--- src/rtl/tqv_peripheral_harness.sv ---
// -----------------------------------------------------------------------------
// tqv_peripheral_harness
//
// Tiny Tapeout harness around an NES game-controller reader. A mode-0 SPI
// slave on the uio pins gives register access. The scan engine drives the
// controller LATCH/CLK lines and shifts in its serial button data.
//
// Ports
//   clk      in   system clock (only clock domain)
//   rst_n    in   synchronous active-low reset
//   ena      in   design selected (ignored)
//   ui_in    in   [1] nes_data from controller (active-low buttons)
//   uo_out   out  [7] nes_clk, [6] nes_latch, [0] irq (= data_ready), rest 0
//   uio_in   in   [0] spi_cs_n, [1] spi_mosi, [3] spi_sck
//   uio_out  out  [2] spi_miso, rest 0
//   uio_oe   out  constant 8'b0000_0100 (only MISO is driven)
//
// Register map (4-bit address)
//   0x0 BUTTONS (R)   1 = pressed; reading clears data_ready
//   0x1 CTRL    (R/W) bit0 auto-poll enable, bit1 start (self-clearing)
//   0x2 STATUS  (R)   bit0 busy, bit1 data_ready
// -----------------------------------------------------------------------------
module tqv_peripheral_harness #(
  parameter int HALF_PERIOD = 8,
  parameter int IDLE_GAP    = 64
) (
  input  logic       clk,
  input  logic       rst_n,
  input  logic       ena,
  input  logic [7:0] ui_in,
  output logic [7:0] uo_out,
  input  logic [7:0] uio_in,
  output logic [7:0] uio_out,
  output logic [7:0] uio_oe
);

  localparam logic [15:0] LATCH_LAST = 16'(2 * HALF_PERIOD - 1);
  localparam logic [15:0] HALF_LAST  = 16'(HALF_PERIOD - 1);
  localparam logic [15:0] GAP_LAST   = 16'(IDLE_GAP - 1);

  typedef enum logic [2:0] {
    S_IDLE,
    S_LATCH,
    S_CLK_LO,
    S_CLK_HI,
    S_DONE,
    S_GAP
  } state_t;

  // ---------------------------------------------------------------------------
  // Input synchronisers. Index [1] is the synchronised value; index [2] of the
  // cs/sck chains is its one-cycle-old copy for edge detection. MOSI uses the
  // same depth as SCK so the two stay aligned.
  // ---------------------------------------------------------------------------
  logic [2:0] r_cs_sync;
  logic [2:0] r_sck_sync;
  logic [1:0] r_mosi_sync;
  logic [1:0] r_nes_sync;

  always_ff @(posedge clk) begin
    if (!rst_n) begin
      r_cs_sync   <= 3'b111;
      r_sck_sync  <= 3'b000;
      r_mosi_sync <= 2'b00;
      r_nes_sync  <= 2'b11;
    end else begin
      r_cs_sync   <= {r_cs_sync[1:0], uio_in[0]};
      r_sck_sync  <= {r_sck_sync[1:0], uio_in[3]};
      r_mosi_sync <= {r_mosi_sync[0], uio_in[1]};
      r_nes_sync  <= {r_nes_sync[0], ui_in[1]};
    end
  end

  logic w_cs_act, w_cs_fall, w_sck_rise, w_sck_fall, w_mosi, w_nes;
  assign w_cs_act   = ~r_cs_sync[1];
  assign w_cs_fall  = r_cs_sync[2] & ~r_cs_sync[1];
  assign w_sck_rise = ~r_sck_sync[2] & r_sck_sync[1];
  assign w_sck_fall = r_sck_sync[2] & ~r_sck_sync[1];
  assign w_mosi     = r_mosi_sync[1];
  assign w_nes      = r_nes_sync[1];

  // ---------------------------------------------------------------------------
  // SPI frame handling
  // ---------------------------------------------------------------------------
  logic [4:0] r_bit_cnt;
  logic [6:0] r_sh;
  logic       r_is_wr;
  logic [3:0] r_addr;
  logic [7:0] r_rd_sh;
  logic       r_miso;
  logic       r_ctrl_en;
  logic [7:0] r_buttons;
  logic       r_data_ready;

  state_t     r_state, w_state_next;

  logic       w_bit_rise, w_latch_rd, w_commit, w_start, w_rd_btn, w_busy;
  logic [7:0] w_word;
  logic [7:0] w_rdata;

  // Bits beyond the 16th of a frame are ignored (counter saturates at 16).
  assign w_bit_rise = w_sck_rise & w_cs_act & ~w_cs_fall & ~r_bit_cnt[4];
  // The byte completed by the current rising edge: header at bit 8, data at 16.
  assign w_word     = {r_sh, w_mosi};
  assign w_latch_rd = w_bit_rise & (r_bit_cnt == 5'd7);
  assign w_commit   = w_bit_rise & (r_bit_cnt == 5'd15) & r_is_wr;
  assign w_start    = w_commit & (r_addr == 4'h1) & w_word[1];
  // The BUTTONS value is consumed when it is captured for shifting out.
  assign w_rd_btn   = w_latch_rd & ~w_word[7] & (w_word[3:0] == 4'h0);
  assign w_busy     = (r_state != S_IDLE) && (r_state != S_GAP);

  always_comb begin
    w_rdata = 8'h00;
    if (!w_word[7]) begin
      case (w_word[3:0])
        4'h0:    w_rdata = r_buttons;
        4'h1:    w_rdata = {7'b0, r_ctrl_en};
        4'h2:    w_rdata = {6'b0, r_data_ready, w_busy};
        default: w_rdata = 8'h00;
      endcase
    end
  end

  always_ff @(posedge clk) begin
    if (!rst_n) begin
      r_bit_cnt <= 5'd0;
      r_sh      <= 7'd0;
      r_is_wr   <= 1'b0;
      r_addr    <= 4'h0;
      r_rd_sh   <= 8'h00;
      r_miso    <= 1'b0;
      r_ctrl_en <= 1'b0;
    end else begin
      if (w_cs_fall) begin
        r_bit_cnt <= 5'd0;
        r_miso    <= 1'b0;
      end else if (!w_cs_act) begin
        // Deselected: MISO parked low, any partial frame is dropped.
        r_bit_cnt <= 5'd0;
        r_miso    <= 1'b0;
      end else begin
        if (w_bit_rise) begin
          r_sh      <= w_word[6:0];
          r_bit_cnt <= r_bit_cnt + 5'd1;
          if (r_bit_cnt == 5'd7) begin
            r_is_wr <= w_word[7];
            r_addr  <= w_word[3:0];
            r_rd_sh <= w_rdata;
          end
        end
        // Read data goes out on the falling edges that precede bits 7..0.
        if (w_sck_fall && (r_bit_cnt >= 5'd8) && (r_bit_cnt <= 5'd15)) begin
          r_miso  <= r_rd_sh[7];
          r_rd_sh <= {r_rd_sh[6:0], 1'b0};
        end
      end
      if (w_commit && (r_addr == 4'h1)) begin
        r_ctrl_en <= w_word[0];
      end
    end
  end

  // ---------------------------------------------------------------------------
  // Scan FSM
  // ---------------------------------------------------------------------------
  logic [15:0] r_cnt, w_cnt_next;
  logic [2:0]  r_bit_idx, w_bit_next;
  logic [7:0]  r_shift, w_shift_next;
  logic        r_nes_latch, r_nes_clk;

  always_comb begin
    w_state_next = r_state;
    w_cnt_next   = r_cnt + 16'd1;
    w_bit_next   = r_bit_idx;
    w_shift_next = r_shift;
    case (r_state)
      S_IDLE: begin
        w_cnt_next = 16'd0;
        if (r_ctrl_en || w_start) begin
          w_state_next = S_LATCH;
        end
      end
      S_LATCH: begin
        if (r_cnt == LATCH_LAST) begin
          w_state_next = S_CLK_LO;
          w_cnt_next   = 16'd0;
          w_bit_next   = 3'd0;
        end
      end
      S_CLK_LO: begin
        if (r_cnt == HALF_LAST) begin
          w_shift_next[r_bit_idx] = w_nes;
          w_cnt_next              = 16'd0;
          // No clock pulse after the last bit.
          w_state_next = (r_bit_idx == 3'd7) ? S_DONE : S_CLK_HI;
        end
      end
      S_CLK_HI: begin
        if (r_cnt == HALF_LAST) begin
          w_state_next = S_CLK_LO;
          w_cnt_next   = 16'd0;
          w_bit_next   = r_bit_idx + 3'd1;
        end
      end
      S_DONE: begin
        w_cnt_next   = 16'd0;
        w_state_next = r_ctrl_en ? S_GAP : S_IDLE;
      end
      S_GAP: begin
        if (!r_ctrl_en) begin
          w_state_next = S_IDLE;
          w_cnt_next   = 16'd0;
        end else if (r_cnt == GAP_LAST) begin
          w_state_next = S_LATCH;
          w_cnt_next   = 16'd0;
        end
      end
      default: begin
        w_state_next = S_IDLE;
        w_cnt_next   = 16'd0;
      end
    endcase
  end

  always_ff @(posedge clk) begin
    if (!rst_n) begin
      r_state      <= S_IDLE;
      r_cnt        <= 16'd0;
      r_bit_idx    <= 3'd0;
      r_shift      <= 8'h00;
      r_nes_latch  <= 1'b0;
      r_nes_clk    <= 1'b0;
      r_buttons    <= 8'h00;
      r_data_ready <= 1'b0;
    end else begin
      r_state     <= w_state_next;
      r_cnt       <= w_cnt_next;
      r_bit_idx   <= w_bit_next;
      r_shift     <= w_shift_next;
      // Registered from next state so the pins are glitch-free.
      r_nes_latch <= (w_state_next == S_LATCH);
      r_nes_clk   <= (w_state_next == S_CLK_HI);
      if (r_state == S_DONE) begin
        r_buttons    <= ~r_shift;
        r_data_ready <= 1'b1;        // set wins over a coincident read-clear
      end else if (w_rd_btn) begin
        r_data_ready <= 1'b0;
      end
    end
  end

  assign uo_out  = {r_nes_clk, r_nes_latch, 5'b00000, r_data_ready};
  assign uio_out = {5'b00000, r_miso, 2'b00};
  assign uio_oe  = 8'b0000_0100;

  logic w_unused;
  assign w_unused = &{1'b0, ena, ui_in[7:2], ui_in[0], uio_in[7:4], uio_in[2]};

endmodule

--- config.mk ---
export PLATFORM = ihp-sg13g2
export DESIGN_NAME = tqv_peripheral_harness
export DESIGN_NICKNAME = d
export VERILOG_FILES = /design/src/rtl/tqv_peripheral_harness.sv
export SDC_FILE = /design/constraint.sdc
export NUM_CORES = 1
export LEC_CHECK = 0
export ABC_AREA = 1
export ABC_CLOCK_PERIOD_IN_PS = 1750
export BUFFER_PORTS_ARGS = -buffer_cell sg13g2_buf_2
export CAP_MARGIN = 20
export CORE_ASPECT_RATIO = 1.75
export CORE_MARGIN = 35
export CORE_UTILIZATION = 59
export CTS_BUF_LIST = sg13g2_buf_4 sg13g2_buf_8
export CTS_CLUSTER_SIZE = 7
export DETAILED_ROUTE_END_ITERATION = 8
export PLACE_DENSITY = 0.83
export SYNTH_ARGS = -nofsm -noshare
export SYNTH_HDL_FRONTEND = slang
export SYNTH_SLANG_ARGS = --single-unit
--- constraint.sdc ---
create_clock -name clk -period 1.75 [get_ports clk]
set_clock_uncertainty 0.2 [all_clocks]
set_input_delay 0 -clock clk [delete_from_list [all_inputs] [get_ports clk]]
set_output_delay 0 -clock clk [all_outputs]
set_load 0.1 [all_outputs]
After elaboration in Yosys (flattened, before gate mapping). Cells that the tools add are included.

Add/sub/neg operators: 3. $lt $le $gt $ge: 4. Equal/unequal tests: 19. Multiplexer cells: 27. Bitwise gates (word level): 21. Reductions and logical operators: 20.

Operators with widths (count): 2-to-1 mux 16 bit (4); one-hot mux 16 bit (3 select lines) (1); 2-to-1 mux 8 bit (4); 2-to-1 mux 3 bit (10); one-hot mux 8 bit (3 select lines) (1); one-hot mux 3 bit (6 select lines) (1); adder 16 x 1 -> 16 bit (second input constant) (1); equality test 16 x 3 -> 1 bit (second input constant) (1); equality test 16 x 4 -> 1 bit (second input constant) (1); equality test 16 x 6 -> 1 bit (second input constant) (1); bitwise AND 1 bit (13); equality test 3 x 2 -> 1 bit (second input constant) (3); equality test 3 bit (second input constant) (3); bitwise mux 8 bit (1); equality test 4 x 1 -> 1 bit (second input constant) (2); inverter 8 bit (1); AND reduction 4 bit (2); nonzero test 2 bit (4); inverter 1 bit (7); equality test 3 x 1 -> 1 bit (second input constant) (2); one-hot mux 3 bit (2 select lines) (1); AND reduction 3 bit (2); adder 5 x 1 -> 5 bit (second input constant) (1); equality test 5 x 3 -> 1 bit (second input constant) (1); other kinds (19) (26).

Flip-flop bits (word level): 78. Input bits: 19. Output and inout port bits: 24.

Depth between registers and ports, before layout.
Depth in word-level cells: 13. Mapped depth: 12. Gate-level depth less buffers: 12.

Worst setup path before layout. OpenSTA, ideal clock, no wires.

Path kind: flip-flop to flip-flop. Start: register r_cnt[0]. End: register r_cnt[15]. Arrival time: 1.211 ns. Required time: 1.431 ns. Path slack: 0.220 ns. Stages on the path, launching flop included: 10. Path buffers: 0. Period minus slack after synthesis: 1.530 ns. Cell sequence: dfrbpq_1 -> nand2_2 -> nor3_2 -> nand4_1 -> nor3_2 -> nand4_1 -> nor3_2 -> nand2_2 -> nand2b_2 -> nor2b_2.

Longest elaborated chain between the ends: 4.

RTL lines: start, declared (line 166) `logic [15:0] r_cnt, w_cnt_next;`; start signal, assigned (line 237) `r_cnt <= w_cnt_next;`; adder 16 x 1 -> 16 bit / equality test 16 x 6 -> 1 bit (equally long branches) (line 173, 213); 2-to-1 mux 16 bit (line 213) `end else if (r_cnt == GAP_LAST) begin`; 2-to-1 mux 16 bit (line 210) `if (!r_ctrl_en) begin`; one-hot mux 16 bit (3 select lines) (*) (line 176) `case (r_state)`.

Mark *: on every way between the ends. The rest lies on a longest branch, timed or not. A chain may end at the register's enable or synchronous reset.

Final worst setup path. Same ends and word-level chain as after synthesis.

==> results.py <==
metrics = {
    "timing": {
        "layout_worst_path_cycle_share_pct": 94.7,
        "achievable-frequency_ghz": 0.603,
        "relSlewSlack_pct": 88.0,
        "fanout_violations": 1,
        "setup-tns-final_ns": 0,
        "timing.final.max_slew_violations": 0,
        "finish_stage_setup_viols": 0,
        "rsz_0062_raised_after_global_routing": "true",
        "slew_at_the_pin_with_the_worst_max_slew_slack_ns": 0.300,
        "min_period_ns": 1.66,
        "final-hold-violation-count": 0,
    },
    "synth": {
        "synthesis.area_mm2": 0.00666,
        "post_synth.cell_area_avg_um2": 15.5,
        "synth-seq-area-share_pct": 57.4,
        "synth.yosys.warnings": 1,
        "postSynthRegisterBits": 78,
        "synth.cells.most_frequent": "dfrbpq_1, nor2_1, inv_1",
        "muxShareOfSynthArea_pct": 0,
        "synth_comb_area_leader": "simple AND/OR/NAND/NOR gates",
        "post-synth-top-area-fraction_pct": 57.4,
        "synth-compound-area-share_pct": 13.5,
        "yosys.cell_count.top_type": "dfrbpq_1",
        "post-synth-top-area-cell": "dfrbpq_1",
        "most_instantiated_flip_flop_cell_in_the_synthesis_netlist": "dfrbpq_1",
        "instance_count_of_the_mapped_netlist": 429,
        "synthXorXnorAreaFrac_pct": 0,
        "netlist_top_cells_area": "dfrbpq_1, nor2_1, a21oi_1",
        "synth-simple-area-share_pct": 20.4,
        "post_synth_num_cell_types": 24,
    },
    "global_route": {
        "first_global_vias": 2825,
        "pin_count_of_the_biggest_net_entering_global_routing": 17,
        "grt_antenna_before_repair": 0,
        "first_pass_grt_wire_length_um": 16900,
        "grt_util_all_layers_pct": 4.80,
        "global_route.overflow_total": 0,
    },
    "hold_path": {
        "hold_path_startpoint": "r_sck_sync[0]",
        "worst_hold_path.endpoint": "r_sck_sync[1]",
        "min-delay-path-class": "reg2reg",
        "whs_path_depth": 2,
    },
    "worst_setup_path": {
        "worst-setup-path-type": "reg2reg",
        "regToRegEndpoint": "r_cnt[15]",
        "required_time_of_the_worst_setup_path_ns": 1.77,
        "slowest_stage": "nor3_2",
        "timing.critical_path.cells": "nand2_2 -> nor3_2 -> nand4_1 -> nor3_2 -> nand4_1 -> nor3_2 -> nand2_2 -> nand2b_2 -> nor2b_2",
        "reg2reg_from": "r_cnt[0]",
        "endpoint_class_of_the_critical_path": "flip-flop",
        "worstPathMaxFanout": 4,
        "regToRegSetupSlack_ns": 0.09,
        "critPathLaunchType": "flip-flop",
        "worst_path_most_repeated_cell": "nor3_2",
        "slowest_delay_ns": 0.21,
        "crit_arrival_ns": 1.68,
        "rr_worst_depth": 9,
    },
    "placement": {
        "place.detailed.hpwl_um": 8290,
        "placed_area_mm2": 0.00738,
        "routabilityCongestion": 0.535,
        "portBuffers": 9,
    },
    "power": {
        "finalPower_uw": 3690,
        "total_leakage_power_uw": 0.220,
        "p_per_area_mw_per_mm2": 456,
        "power.ir.vdd_worst_mv": 5.75,
    },
    "routing": {
        "dr_iter_0_viols": 184,
        "detail_route.first_pass.iterations": 4,
        "via_count": 2939,
        "vias_per_instance": 5.22,
        "routed_wl_um": 10700,
        "antenna_violating_nets_post_route": 0,
        "wl_per_cell_um": 19.1,
        "remaining_drc_errors": 0,
    },
    "floorplan": {
        "die_width_um": 150,
        "fp.coreArea_mm2": 0.0109,
        "num_tap_cells": 0,
        "die_h_um": 211,
        "ios": 43,
        "start_util_pct": 61.1,
        "fp-row-count": 36,
        "dieArea_mm2": 0.0317,
    },
    "outcome": {
        "failed_checks": "max-fanout violations",
        "status": "finished, violations left",
    },
    "run": {
        "drv_cap": 0,
    },
    "finish": {
        "areaGrowthSynthToFinish_pct": 21.3,
        "post_route_cells_drive_above_1_share_pct": 8.17,
        "diodes": 0,
        "final_cell_area_excluding_filler_cells_mm2": 0.00808,
        "design.final.nets": 582,
    },
    "clock_tree": {
        "clock-root-buffer": "buf_4",
        "h-tree-depth": 4,
        "clock_tree.buffer_depth": 2,
        "clock_sink_count": 78,
        "path_clk_slew_ns": 0.03,
        "tritoncts": "built",
        "cts_buffers": 17,
        "clkLatencyLatePin_ns": 0.33,
    },
}
[layout make-up]
class | instances | area [µm²]
sequential | 78 | 3820
clock inverter | 2 | 10.9
tie | 98 | 711
clock buffer | 17 | 392
inverter | 56 | 310
timing repair buffer | 55 | 546
multi-input combinational | 257 | 2290
fill | 488 | 2830
[worst max-delay path, delay by kind of cell, from the launching register on]
family / cells / cell delay (ns)
and+or+nand+nor: 9 / 1.15
DFF: 1 / 0.19
[routing by layer]
layer / wire (µm) / global-route usage [%]
Metal2: 6260 / 12.8
Metal4: 312 / 0
Metal5: 0 / 0
Metal3: 4160 / 6.90
[how the worst max path moves through the flow]
stage                 startpoint           to  slack (ns)
floorplan               r_cnt[0]    r_cnt[15]        0.22
global placement       r_cnt[10]   r_shift[3]         0.1
detailed placement     r_cnt[10]   r_shift[3]        0.01
CTS                 r_cs_sync[1]  r_nes_latch        0.04
global route           r_cnt[12]   r_shift[4]       -0.04
finish                  r_cnt[0]    r_cnt[15]        0.09
[per-stage QoR]
stage / std cells / utilization, % / hold slack [ns] / setup WS, ns
3_3_place_gp: 522 / 67.6 / -0.0511 / 0.0966
2_1_floorplan: 525 / - / -0.117 / 0.220
3_5_place_dp: 522 / 67.6 / -0.0502 / 0.00988
6_report: 563 / 74.1 / 0.0568 / 0.0921
5_1_grt: 563 / 74.1 / 0.0611 / -0.0387
4_1_cts: 552 / 73.1 / 0.0592 / 0.0397
[flip-flops by register name, summed over array words and instances (netlist names), 2 cells and up]
register     count
r_sck_sync       3
r_addr           4
r_cnt           16
r_buttons        8
r_rd_sh          8
r_cs_sync        3
r_sh             7
r_bit_idx        3
r_mosi_sync      2
r_nes_sync       2
r_shift          8
r_bit_cnt        5
r_state          3
[repair_timing]
action | CTS | global route
gates resized for setup | 1 | 9
endpoints found under the setup margin | 2 | 20
setup buffers | 0 | 11
pin swaps | 0 | 8
hold endpoints to repair | 44 | 0
hold buffers | 11 | 0
[layout by cell type (no fill, tap or decap), drive strengths merged]
| master | Yosys | final |
|---|---|---|
| nor2b | 7 | 7 |
| nand2b | 8 | 8 |
| a221oi | 2 | 2 |
| tielo | 1 | 19 |
| inv | 56 | 58 |
| nand4 | 3 | 3 |
| nor2 | 63 | 63 |
| buf | 36 | 61 |
| nand3 | 11 | 11 |
| and3 | 1 | 1 |
| and2 | 2 | 2 |
| o21ai | 39 | 39 |
| nand2 | 30 | 30 |
| a22oi | 6 | 6 |
| a21oi | 50 | 50 |
| nor3 | 26 | 26 |
| nand3b | 3 | 3 |
| dlygate4sd3 | 0 | 11 |
| dfrbpq | 78 | 78 |
| nor4 | 6 | 6 |
| tiehi | 1 | 79 |
[kinds of logic after synthesis]
logic type / after synthesis
AOI/OAI and AO/OA: 97
other: 2
and+or+nand+nor: 160
DFF: 78
buffers and inverters: 92
[power breakdown]
group / internal [µW] / switching (µW)
logic: 23.3 / 128
registers: 2410 / 2.75
clock network: 692 / 432
total: 3120 / 562
Power figures use the tool's default switching activity.
